File: config.mk
export PLATFORM = asap7
export DESIGN_NAME = sram_bus_arbiter
export DESIGN_NICKNAME = d
export VERILOG_FILES = /design/src/rtl/sram_bus_arbiter.sv
export SDC_FILE = /design/constraint.sdc
export NUM_CORES = 1
export LEC_CHECK = 0
export BUFFER_PORTS_ARGS = -buffer_cell BUFx2_ASAP7_75t_R
export CAP_MARGIN = 20
export CORE_AREA = 1 1 9.7 9.9
export CORNER = WC
export CTS_BUF_LIST = BUFx8_ASAP7_75t_R
export DETAILED_ROUTE_END_ITERATION = 8
export DIE_AREA = 0 0 10.7 10.9
export GPL_TIMING_DRIVEN = 0
export PLACE_DENSITY_LB_ADDON = 0.25
export SYNTH_ARGS = -nofsm -noshare
export SYNTH_HDL_FRONTEND = slang
export SYNTH_SLANG_ARGS = --single-unit
File: constraint.sdc
# times in ps, capacitances in fF
create_clock -name clk -period 340 [get_ports clk]
set_input_delay 34 -clock clk [delete_from_list [all_inputs] [get_ports clk]]
set_output_delay 34 -clock clk [all_outputs]
set_load 1 [all_outputs]
File: src/rtl/sram_bus_arbiter.sv
// sram_bus_arbiter
//   Shares one sram-like memory port between the instruction-fetch master
//   (inst_*) and the data-access master (data_*). Only one transaction is in
//   flight at a time, and handshakes are routed back only to the master that
//   owns it.
//
// Ports
//   clk, rst                      clock, synchronous active-high reset
//   inst_req/wr/size/addr/wdata   instruction master request side
//   inst_rdata/addr_ok/data_ok    instruction master response side
//   data_req/wr/size/addr/wdata   data master request side
//   data_rdata/addr_ok/data_ok    data master response side
//   mem_req/wr/size/addr/wdata    shared port request side
//   mem_rdata/addr_ok/data_ok     shared port response side
//   busy                          a transaction is owned (state != IDLE)
//
// Parameter
//   ROUND_ROBIN  0: data master wins a tie; 1: master not served last wins.
//
// state  | meaning
// IDLE   | no owner; arbitrate on requests (one bubble cycle)
// ADDR   | owner's request forwarded, waiting for mem_addr_ok
// DATA   | address accepted, waiting for mem_data_ok

module sram_bus_arbiter #(
  parameter int unsigned ROUND_ROBIN = 0
) (
  input  logic        clk,
  input  logic        rst,

  input  logic        inst_req,
  input  logic        inst_wr,
  input  logic [1:0]  inst_size,
  input  logic [31:0] inst_addr,
  input  logic [31:0] inst_wdata,
  output logic [31:0] inst_rdata,
  output logic        inst_addr_ok,
  output logic        inst_data_ok,

  input  logic        data_req,
  input  logic        data_wr,
  input  logic [1:0]  data_size,
  input  logic [31:0] data_addr,
  input  logic [31:0] data_wdata,
  output logic [31:0] data_rdata,
  output logic        data_addr_ok,
  output logic        data_data_ok,

  output logic        mem_req,
  output logic        mem_wr,
  output logic [1:0]  mem_size,
  output logic [31:0] mem_addr,
  output logic [31:0] mem_wdata,
  input  logic [31:0] mem_rdata,
  input  logic        mem_addr_ok,
  input  logic        mem_data_ok,

  output logic        busy
);

  typedef enum logic [1:0] {
    S_IDLE = 2'd0,
    S_ADDR = 2'd1,
    S_DATA = 2'd2
  } state_t;

  typedef enum logic {
    OWN_INST = 1'b0,
    OWN_DATA = 1'b1
  } owner_t;

  state_t state_q, state_d;
  owner_t owner_q, owner_d;
  owner_t last_owner_q, last_owner_d;

  logic own_req;
  logic req_phase;
  logic fwd_addr_ok;
  logic fwd_data_ok;
  logic own_is_inst;
  logic own_is_data;

  always_ff @(posedge clk) begin
    if (rst) begin
      state_q      <= S_IDLE;
      owner_q      <= OWN_INST;
      last_owner_q <= OWN_INST;
    end else begin
      state_q      <= state_d;
      owner_q      <= owner_d;
      last_owner_q <= last_owner_d;
    end
  end

  always_comb begin
    state_d      = state_q;
    owner_d      = owner_q;
    last_owner_d = last_owner_q;
    req_phase    = 1'b0;
    fwd_addr_ok  = 1'b0;
    fwd_data_ok  = 1'b0;
    own_req      = (owner_q == OWN_DATA) ? data_req : inst_req;

    case (state_q)
      S_IDLE: begin
        if (inst_req && data_req) begin
          state_d = S_ADDR;
          if (ROUND_ROBIN != 0) begin
            owner_d = (last_owner_q == OWN_INST) ? OWN_DATA : OWN_INST;
          end else begin
            owner_d = OWN_DATA;
          end
        end else if (data_req) begin
          state_d = S_ADDR;
          owner_d = OWN_DATA;
        end else if (inst_req) begin
          state_d = S_ADDR;
          owner_d = OWN_INST;
        end
      end

      S_ADDR: begin
        req_phase   = own_req;
        fwd_addr_ok = mem_addr_ok;
        fwd_data_ok = mem_data_ok;
        if (mem_addr_ok && mem_data_ok) begin
          state_d      = S_IDLE;
          last_owner_d = owner_q;
        end else if (mem_addr_ok) begin
          state_d = S_DATA;
        end else if (!own_req) begin
          // Owner withdrew before the address was taken: drop it silently,
          // it was never served so round-robin history stays as it was.
          state_d = S_IDLE;
        end
      end

      S_DATA: begin
        fwd_data_ok = mem_data_ok;
        if (mem_data_ok) begin
          state_d      = S_IDLE;
          last_owner_d = owner_q;
        end
      end

      default: begin
        state_d = S_IDLE;
      end
    endcase
  end

  assign own_is_inst = (owner_q == OWN_INST);
  assign own_is_data = (owner_q == OWN_DATA);

  // Handshake outputs are gated by rst so they are quiet in the reset cycle
  // itself, not only after the state register has cleared.
  assign mem_req      = req_phase & ~rst;
  assign busy         = (state_q != S_IDLE) & ~rst;
  assign inst_addr_ok = fwd_addr_ok & own_is_inst & ~rst;
  assign inst_data_ok = fwd_data_ok & own_is_inst & ~rst;
  assign data_addr_ok = fwd_addr_ok & own_is_data & ~rst;
  assign data_data_ok = fwd_data_ok & own_is_data & ~rst;

  // Qualifiers follow the owner at all times; they only matter while mem_req.
  assign mem_wr    = own_is_data ? data_wr    : inst_wr;
  assign mem_size  = own_is_data ? data_size  : inst_size;
  assign mem_addr  = own_is_data ? data_addr  : inst_addr;
  assign mem_wdata = own_is_data ? data_wdata : inst_wdata;

  assign inst_rdata = mem_rdata;
  assign data_rdata = mem_rdata;

endmodule

* After elaboration in Yosys (flattened, before gate mapping)
Index checks and enable logic that the tools add are counted.
** Operators by class
- Equality and inequality tests :: 5
- Muxes and demuxes :: 19
- Bitwise logic cells :: 12
- Reductions and logical operators :: 8
** Operator list (number)
- 32-bit 2-to-1 mux :: 2
- 2-bit 2-to-1 mux :: 8
- 1-bit AND :: 10
- 1-bit 2-to-1 mux :: 8
- 4-bit inequality test, second input constant :: 2
- 2-bit one-hot mux with 3 select lines :: 1
- 3-bit AND reduction :: 1
- 3-bit nonzero test :: 1
- 2-bit by 1-bit == test with 1-bit output, second input constant :: 1
- 2-bit == test, second input constant :: 1
- 1-bit logical AND :: 2
- 2-bit logical NOT :: 1
- 2-bit inequality test, second input constant :: 1
- 1-bit NOT :: 2
- 2-bit AND reduction :: 1
- 2-bit nonzero test :: 1
- 2-bit OR reduction :: 1
** Storage, ports and cells
- Register bits :: 3
- Input bits :: 172
- Output and inout port bits :: 137
- Logic and storage cells :: 46

* Depth between registers and ports, before layout
Gate-level depths: netlist of the first run.
- Word-level depth :: 5
- Depth in mapped cells :: 5
- Depth with buffers taken out :: 4

* Worst setup path after synthesis of the first run
No wires, ideal clock.
- Path kind :: flip-flop to flip-flop
- Start :: reg owner_q, in the netlist own_is_data
- End :: reg state_q[0]
- Library setup time :: 30.0 ps
- Data arrival time :: 235.0 ps
- Data required time :: 310.0 ps
- Slack :: 75.0 ps
- Stages on the path, launching flop included :: 6
- Buffers on the path :: 1
- Clock period less this slack :: 265.0 ps
- Cell sequence :: DFFHQNx1 > BUFx6f > AND2x4 > AO21x1 > AO21x1 > AND4x2
** Between the ends
- Longest elaborated chain between the ends :: 3
** RTL lines
- from (decl) :: line 73 : owner_t owner_q, owner_d;
- from (signal assigned) :: line 90 : owner_q <= owner_d;
- 1-bit 2-to-1 mux :: line 102 : own_req = (owner_q == OWN_DATA) ? data_req : inst_req;
- 4-bit inequality test (no source line)
- 3-bit AND reduction (no source line)
- to (signal assigned) :: line 89 : state_q <= state_d;
- to (decl) :: line 72 : state_t state_q, state_d;
No other way between the ends.
A chain may end at the register's enable or synchronous reset.

* Worst setup path in the final report of the first run
- Start :: reg owner_q, in the netlist own_is_data
- End :: out mem_addr[13]
** Between the ends
- Longest elaborated chain between the ends :: 1
** RTL lines
- 32-bit 2-to-1 mux :: line 167 : assign mem_addr = own_is_data ? data_addr : inst_addr;
- to (decl) :: line 52 : output logic [31:0] mem_addr,
No other way between the ends.

==> flow_metrics.py, run 1 <==
metrics = {
    "floorplan": {
        "fp-row-count": 32,
        "io_pins": 309,
        "core_um2": 74.6,
        "initial_core_util_pct": 28.2,
        "die_w_um": 10.7,
        "die_area_um2": 117,
        "die_h_um": 10.9,
    },
    "global_routing": {
        "overflow": 0,
        "grt_max_degree": 11,
        "grt_pass1_vias": 3242,
        "track_usage_pct": 10.8,
        "grt.busiest_layer": "M3",
        "grt_pass1_wl_um": 1620,
        "grt_util_m2_pct": 18.9,
        "grt_use_m4_pct": 7.30,
        "m3_usage_pct": 19.5,
    },
    "timing": {
        "fin_skew_ps": 0.985,
        "setup_viol": 70,
        "finalCritPeriodShare_pct": 106,
        "period_needed_ps": 362,
        "tightest_slew_ps": 79.3,
        "drv_slew": 0,
        "fmax_ghz": 2.76,
        "finalWorstSetupSlack_ps": -21.9,
        "slew_headroom_pct": 75.2,
        "hold_viol": 0,
        "rsz0062_at_grt": "yes",
    },
    "hold_path": {
        "hold_class": "in -> reg",
    },
    "worst_setup_path": {
        "crit_chain": "BUFx3 > BUFx4f > AND2x2 > AO21x1 > BUFx2",
        "max_stage_delay_ps": 86,
        "reg2reg_to": "state_q[0]",
        "rrSetupSlack_ps": 54,
        "ff2ff_path_depth": 5,
        "critPathSlowestCell": "DFFHQNx1",
        "endpoint": "mem_addr[13]",
        "criticalPathCategory": "reg -> out",
        "crit_start": "own_is_data",
        "cp-end-kind": "output port",
        "critPathMaxFanout": 10,
        "worstPathRequired_ps": 306,
        "crit_arrival_ps": 328,
        "r2r-start": "own_is_data",
        "startpoint_type": "flip-flop",
    },
    "cts": {
        "root_buffer": "BUFx8",
        "clk_latency_ps": 57,
        "clk_pin_slew_ps": 13,
        "cts_tree": "done",
        "h-tree-depth": 1,
        "postCtsHoldBufs": 0,
        "cts_buffer_depth": 2,
        "cts_buffers": 3,
        "clock-sinks": 3,
    },
    "logic_synthesis": {
        "yosysWarnings": 1,
        "synthArstFlopShare_pct": 0,
        "synth.avg_cell_area_um2": 0.0865,
        "syn_inst": 243,
        "synth-seq-area-share_pct": 4.16,
        "syn_area_um2": 21.0,
        "postSynthNetCount": 415,
        "ys_ff_latch": 3,
        "yosysUniqueCellTypes": 18,
        "ys.flop_type": "DFFHQNx1",
    },
    "route": {
        "wirelength_um": 1110,
        "avgViaCountPerCell": 5.45,
        "wl_per_cell_um": 1.87,
        "drt-initial-drc-count": 14,
        "drt-pass1-iter-count": 3,
        "antenna_left": 0,
        "vias": 3233,
        "route.detailed.drc": 0,
    },
    "cells_and_area": {
        "fin_util_pct": 61.1,
        "nNetsFinal": 702,
        "design_area_um2": 45.6,
        "drive_gt1_share_pct": 83.0,
        "fill_cells": 489,
        "diodes": 0,
        "area_growth_pct": 117,
    },
    "place": {
        "postPlaceCellArea_um2": 42.9,
        "io_buffers": 275,
        "dp.final_hpwl_um": 1010,
        "gp_congestion": 0.583,
    },
    "status": {
        "violations": "setup timing",
        "status": "finished, violations left",
    },
    "pwr": {
        "leakage_uw": 0.605,
        "ir_drop_mv": 1.04,
        "powerDensity_nw_per_um2": 3880,
    },
    "run": {
        "maxCapViolCount": 0,
    },
}
flip-flops by register name (all words and copies together), names as in the netlist:
register / cells
state_q: 2
own_is_data: 1
cell usage in the layout (no fill, tap or decap), drive strengths merged:
cell and instances:
AND2 70, AND4 3, XOR2 1, NOR2 2
OR3 2, OR4 1, AND3 3, DFFHQN 3
NAND2 1, AO21 70, AOI21 2, BUF 365
INV 6
layer usage:
metal / part of all wire (%) / wire [um]
M5: 14 / 153
M3: 39 / 431
M4: 18 / 197
M2: 30 / 328
M6: 0 / 0
M7: 0 / 0
Yosys cell counts (2+ instances only):
cell,number,area share [%]
BUFx2,75,26
AND2x2,69,29
AND3x1,3,1.2
AO21x1,70,29
AND4x1,2,0.97
INVx1,4,0.83
AOI21x1,2,1.1
DFFHQNx1,3,4.2
OR3x1,2,0.83
BUFx4f,4,2.2
NOR2x1,2,0.83
cell families after synthesis:
logic type,share of synthesized area (%)
xor+xnor,0.763
compound gates,30.2
flops,4.16
buf+inv,30.1
simple gates,34.7
worst max-delay path, delay by kind of cell, from the launching register on:
kind | cells | cell delay, ps
AOI/OAI and AO/OA | 1 | 34
buffers and inverters | 3 | 117
DFF | 1 | 86
and+or+nand+nor | 1 | 33
layout make-up:
class / instances / area, um2 / share of cell area (%)
Clock inverter: 1 / 0.0437 / 0.0959
Inverter: 5 / 0.306 / 0.671
Multi-Input combinational cell: 155 / 13.8 / 30.3
Sequential cell: 3 / 0.875 / 1.92
Timing Repair Buffer: 282 / 21.1 / 46.2
Buffer: 80 / 7.10 / 15.6
Clock buffer: 3 / 0.525 / 1.15
Tap cell: 64 / 1.87 / 4.09
worst min-delay path by stage:
stage,from,end,cells past startpoint
after global routing,rst,state_q[1],2
after floorplan,data_req,own_is_data,2
after detailed placement,rst,state_q[1],2
after global placement,rst,state_q[1],2
final,rst,state_q[1],2
after CTS,rst,state_q[1],2
where the power goes:
group	leakage, uW	internal (uW)	switching [uW]	total [uW]
logic	0.587	90.4	47.2	138
registers	0.00835	9.15	0.770	9.93
clock network	0.0103	23.7	5.04	28.7
total	0.605	123	53.0	177
timing repair:
| action | CTS | global route |
|---|---|---|
| pin swaps | 0 | 4 |
| cloned | 1 | 1 |
| resized for setup | 18 | 33 |
| setup endpoints to repair | 69 | 72 |
| setup buffers | 3 | 2 |
per-stage QoR:
step	hold slack, ps	setup slack, ps	instances	total power, uW	setup TNS [ps]
finish	6.58	-21.9	593	177	-1029
global route	7.02	-31.8	593	184	-1837
CTS	6.56	-25.2	590	172	-1523
detailed placement	68.0	30.1	582	138	0
global placement	67.0	29.4	582	137	0
floorplan	47.2	75.0	243	77.6	0
Note: power is estimated with default switching activity, not from simulation.
==> inputs of run 2 (changes only) <==
Settings changed: CORE_AREA 1 1 9.7 9.9 to 1 1 10.1 10.3, DIE_AREA 0 0 10.7 10.9 to 0 0 11.1 11.3.
Clock period 340 ps to 320 ps, I/O delays scaled along.
==> run 2 against run 1 <==
The run still ends with setup timing unresolved. Core utilization fell by 7.1 points. Cell count rose by 0.51%. Total power rose by 3.4%. Clock skew fell by 0.30 ps. Worst hold slack got worse by 1.8 ps. Sequential power rose by 6%. Critical path type unchanged. Critical endpoint is now mem_req. Highest routed layer unchanged.
==> flow_metrics.py, run 2 (same netlist as run 1, synthesis figures left out) <==
metrics = {
    "timing": {
        "tightest_slew_ps": 77.2,
        "setup_viol": 72,
        "hold_viol": 0,
        "rsz0062_at_grt": "yes",
        "fin_skew_ps": 0.685,
        "period_needed_ps": 361,
        "finalCritPeriodShare_pct": 113,
        "drv_slew": 0,
        "slew_headroom_pct": 75.9,
        "finalWorstSetupSlack_ps": -40.7,
        "fmax_ghz": 2.77,
    },
    "cells_and_area": {
        "ff_latch_area_um2": 0.875,
        "fin_util_pct": 54.0,
        "layout_commonest_cell": "BUFx2",
        "diodes": 0,
        "top_register": "state_q",
        "area_growth_pct": 114,
        "nNetsFinal": 701,
        "drive_gt1_share_pct": 82.8,
        "multi_input_area_um2": 13.8,
        "largest_reg_flops": 2,
        "layout_common_cells": "BUFx2 (344), AO21x1 (70), AND2x2 (69)",
        "fill_cells": 557,
    },
    "worst_setup_path": {
        "ff2ff_path_depth": 6,
        "r2r-start": "own_is_data",
        "reg2reg_to": "state_q[0]",
        "endpoint": "mem_req",
        "criticalPathCategory": "reg -> out",
        "critPathMaxFanout": 5,
        "cpMostUsedCell": "BUFx6f",
        "crit_start": "own_is_data",
        "cp-end-kind": "output port",
        "crit_arrival_ps": 329,
        "rrSetupSlack_ps": 22,
        "worstPathRequired_ps": 288,
        "crit_chain": "BUFx6f > BUFx6f > AND2x4 > AO21x1 > AND3x1 > BUFx3",
        "max_stage_delay_ps": 85,
        "critPathSlowestCell": "DFFHQNx1",
        "startpoint_type": "flip-flop",
    },
    "cts": {
        "clock-sinks": 3,
        "clk_pin_slew_ps": 13,
        "h-tree-depth": 1,
        "cts_buffers": 3,
        "clk_latency_ps": 57,
        "cts_tree": "done",
        "cts_buffer_depth": 2,
        "root_buffer": "BUFx8",
        "postCtsHoldBufs": 0,
    },
    "route": {
        "vias": 3264,
        "drt-initial-drc-count": 38,
        "avgViaCountPerCell": 5.48,
        "wl_per_cell_um": 1.76,
        "wirelength_um": 1050,
        "wirelength_m2_um": 297,
        "route.detailed.drc": 0,
        "dr_wl_m3_um": 412,
        "wl_m4_um": 191,
        "drt-pass1-iter-count": 4,
        "antenna_left": 0,
    },
    "global_routing": {
        "grt_max_degree": 11,
        "overflow": 0,
        "grt_pass1_wl_um": 1570,
        "grt_pass1_vias": 3392,
        "track_usage_pct": 9.64,
    },
    "pwr": {
        "combinationalPowerShare_pct": 77.7,
        "p_int_uw": 127,
        "switching_share_pct": 30.1,
        "finalPower_uw": 183,
        "p_switching_uw": 55.1,
        "ir_drop_mv": 1.38,
        "leakage_uw": 0.579,
        "powerDensity_nw_per_um2": 4070,
        "seqPwrFrac_pct": 5.7,
        "pwr-share-clk_pct": 16.6,
    },
    "status": {
        "violations": "setup timing",
        "status": "finished, violations left",
    },
    "place": {
        "dp.final_hpwl_um": 968,
        "io_buffers": 275,
        "gp_congestion": 0.580,
    },
    "floorplan": {
        "core_um2": 83.3,
        "die_area_um2": 125,
        "fp-row-count": 34,
        "die_w_um": 11.1,
        "initial_core_util_pct": 25.2,
        "die_h_um": 11.3,
        "io_pins": 309,
    },
    "run": {
        "maxCapViolCount": 0,
    },
    "hold_path": {
        "hold_class": "in -> reg",
        "hp-start": "rst",
    },
}
## run 2: layer usage
layer / part of all wire, % / global-route usage (%) / vias to the layer above
M1: - / - / 1298
M2: 28 / 16.7 / 1424
M3: 39 / 17.8 / 363
M4: 18 / 7.17 / 179
M5: 14 / 6.18 / 0
M6: 0 / 0 / 0
M7: 0 / 0 / -
## run 2: worst min path at each step
stage / to / slack [ps] / cells after the start
floorplan: own_is_data / 45 / 2
global placement: state_q[1] / 65 / 2
detailed placement: state_q[1] / 65 / 2
CTS: state_q[1] / 4 / 2
global route: own_is_data / 7 / 2
finish: own_is_data / 5 / 2
## run 2: critical path, delay by kind of cell (launching register included)
kind,cells,cell delay [ps]
AO/OA/AOI/OAI,1,37
buffers and inverters,3,96
AND/OR/NAND/NOR,2,53
flip-flops,1,85
## run 2: layout make-up
class	instances	share of cell area (%)
Tap cell	68	4.41
Clock inverter	1	0.0972
Buffer	80	15.1
Timing Repair Buffer	281	46.0
Inverter	5	0.583
Multi-Input combinational cell	155	30.7
Clock buffer	3	1.17
Sequential cell	3	1.94
## run 2: power by group through the flow
stage                     sequential [uW]  clock, uW  combinational (uW)
after floorplan                      10.5          0                71.9
after detailed placement             10.6          0                 136
after CTS                            10.5       30.7                 144
after global routing                 10.6       31.2                 149
after global placement               10.6          0                 135
final                                10.5       30.4                 142
## run 2: stage by stage
stage                     setup WS [ps]  hold WS, ps  setup TNS [ps]  area, um2  instances
after floorplan                    55.0         45.2               0       21.0        243
after global placement             12.3         65.5               0       43.1        586
after detailed placement           8.58         65.4               0       43.1        586
after CTS                         -45.1         4.31           -2660       45.0        596
after global routing              -51.3         6.60           -3095       45.0        596
final                             -40.7         4.76           -2273       45.0        596
## run 2: what timing repair did
action	4_1_cts	5_1_grt
gates cloned	1	0
resized for setup	27	0
pin swaps	1	0
setup endpoints to repair	72	72
setup buffers	5	0
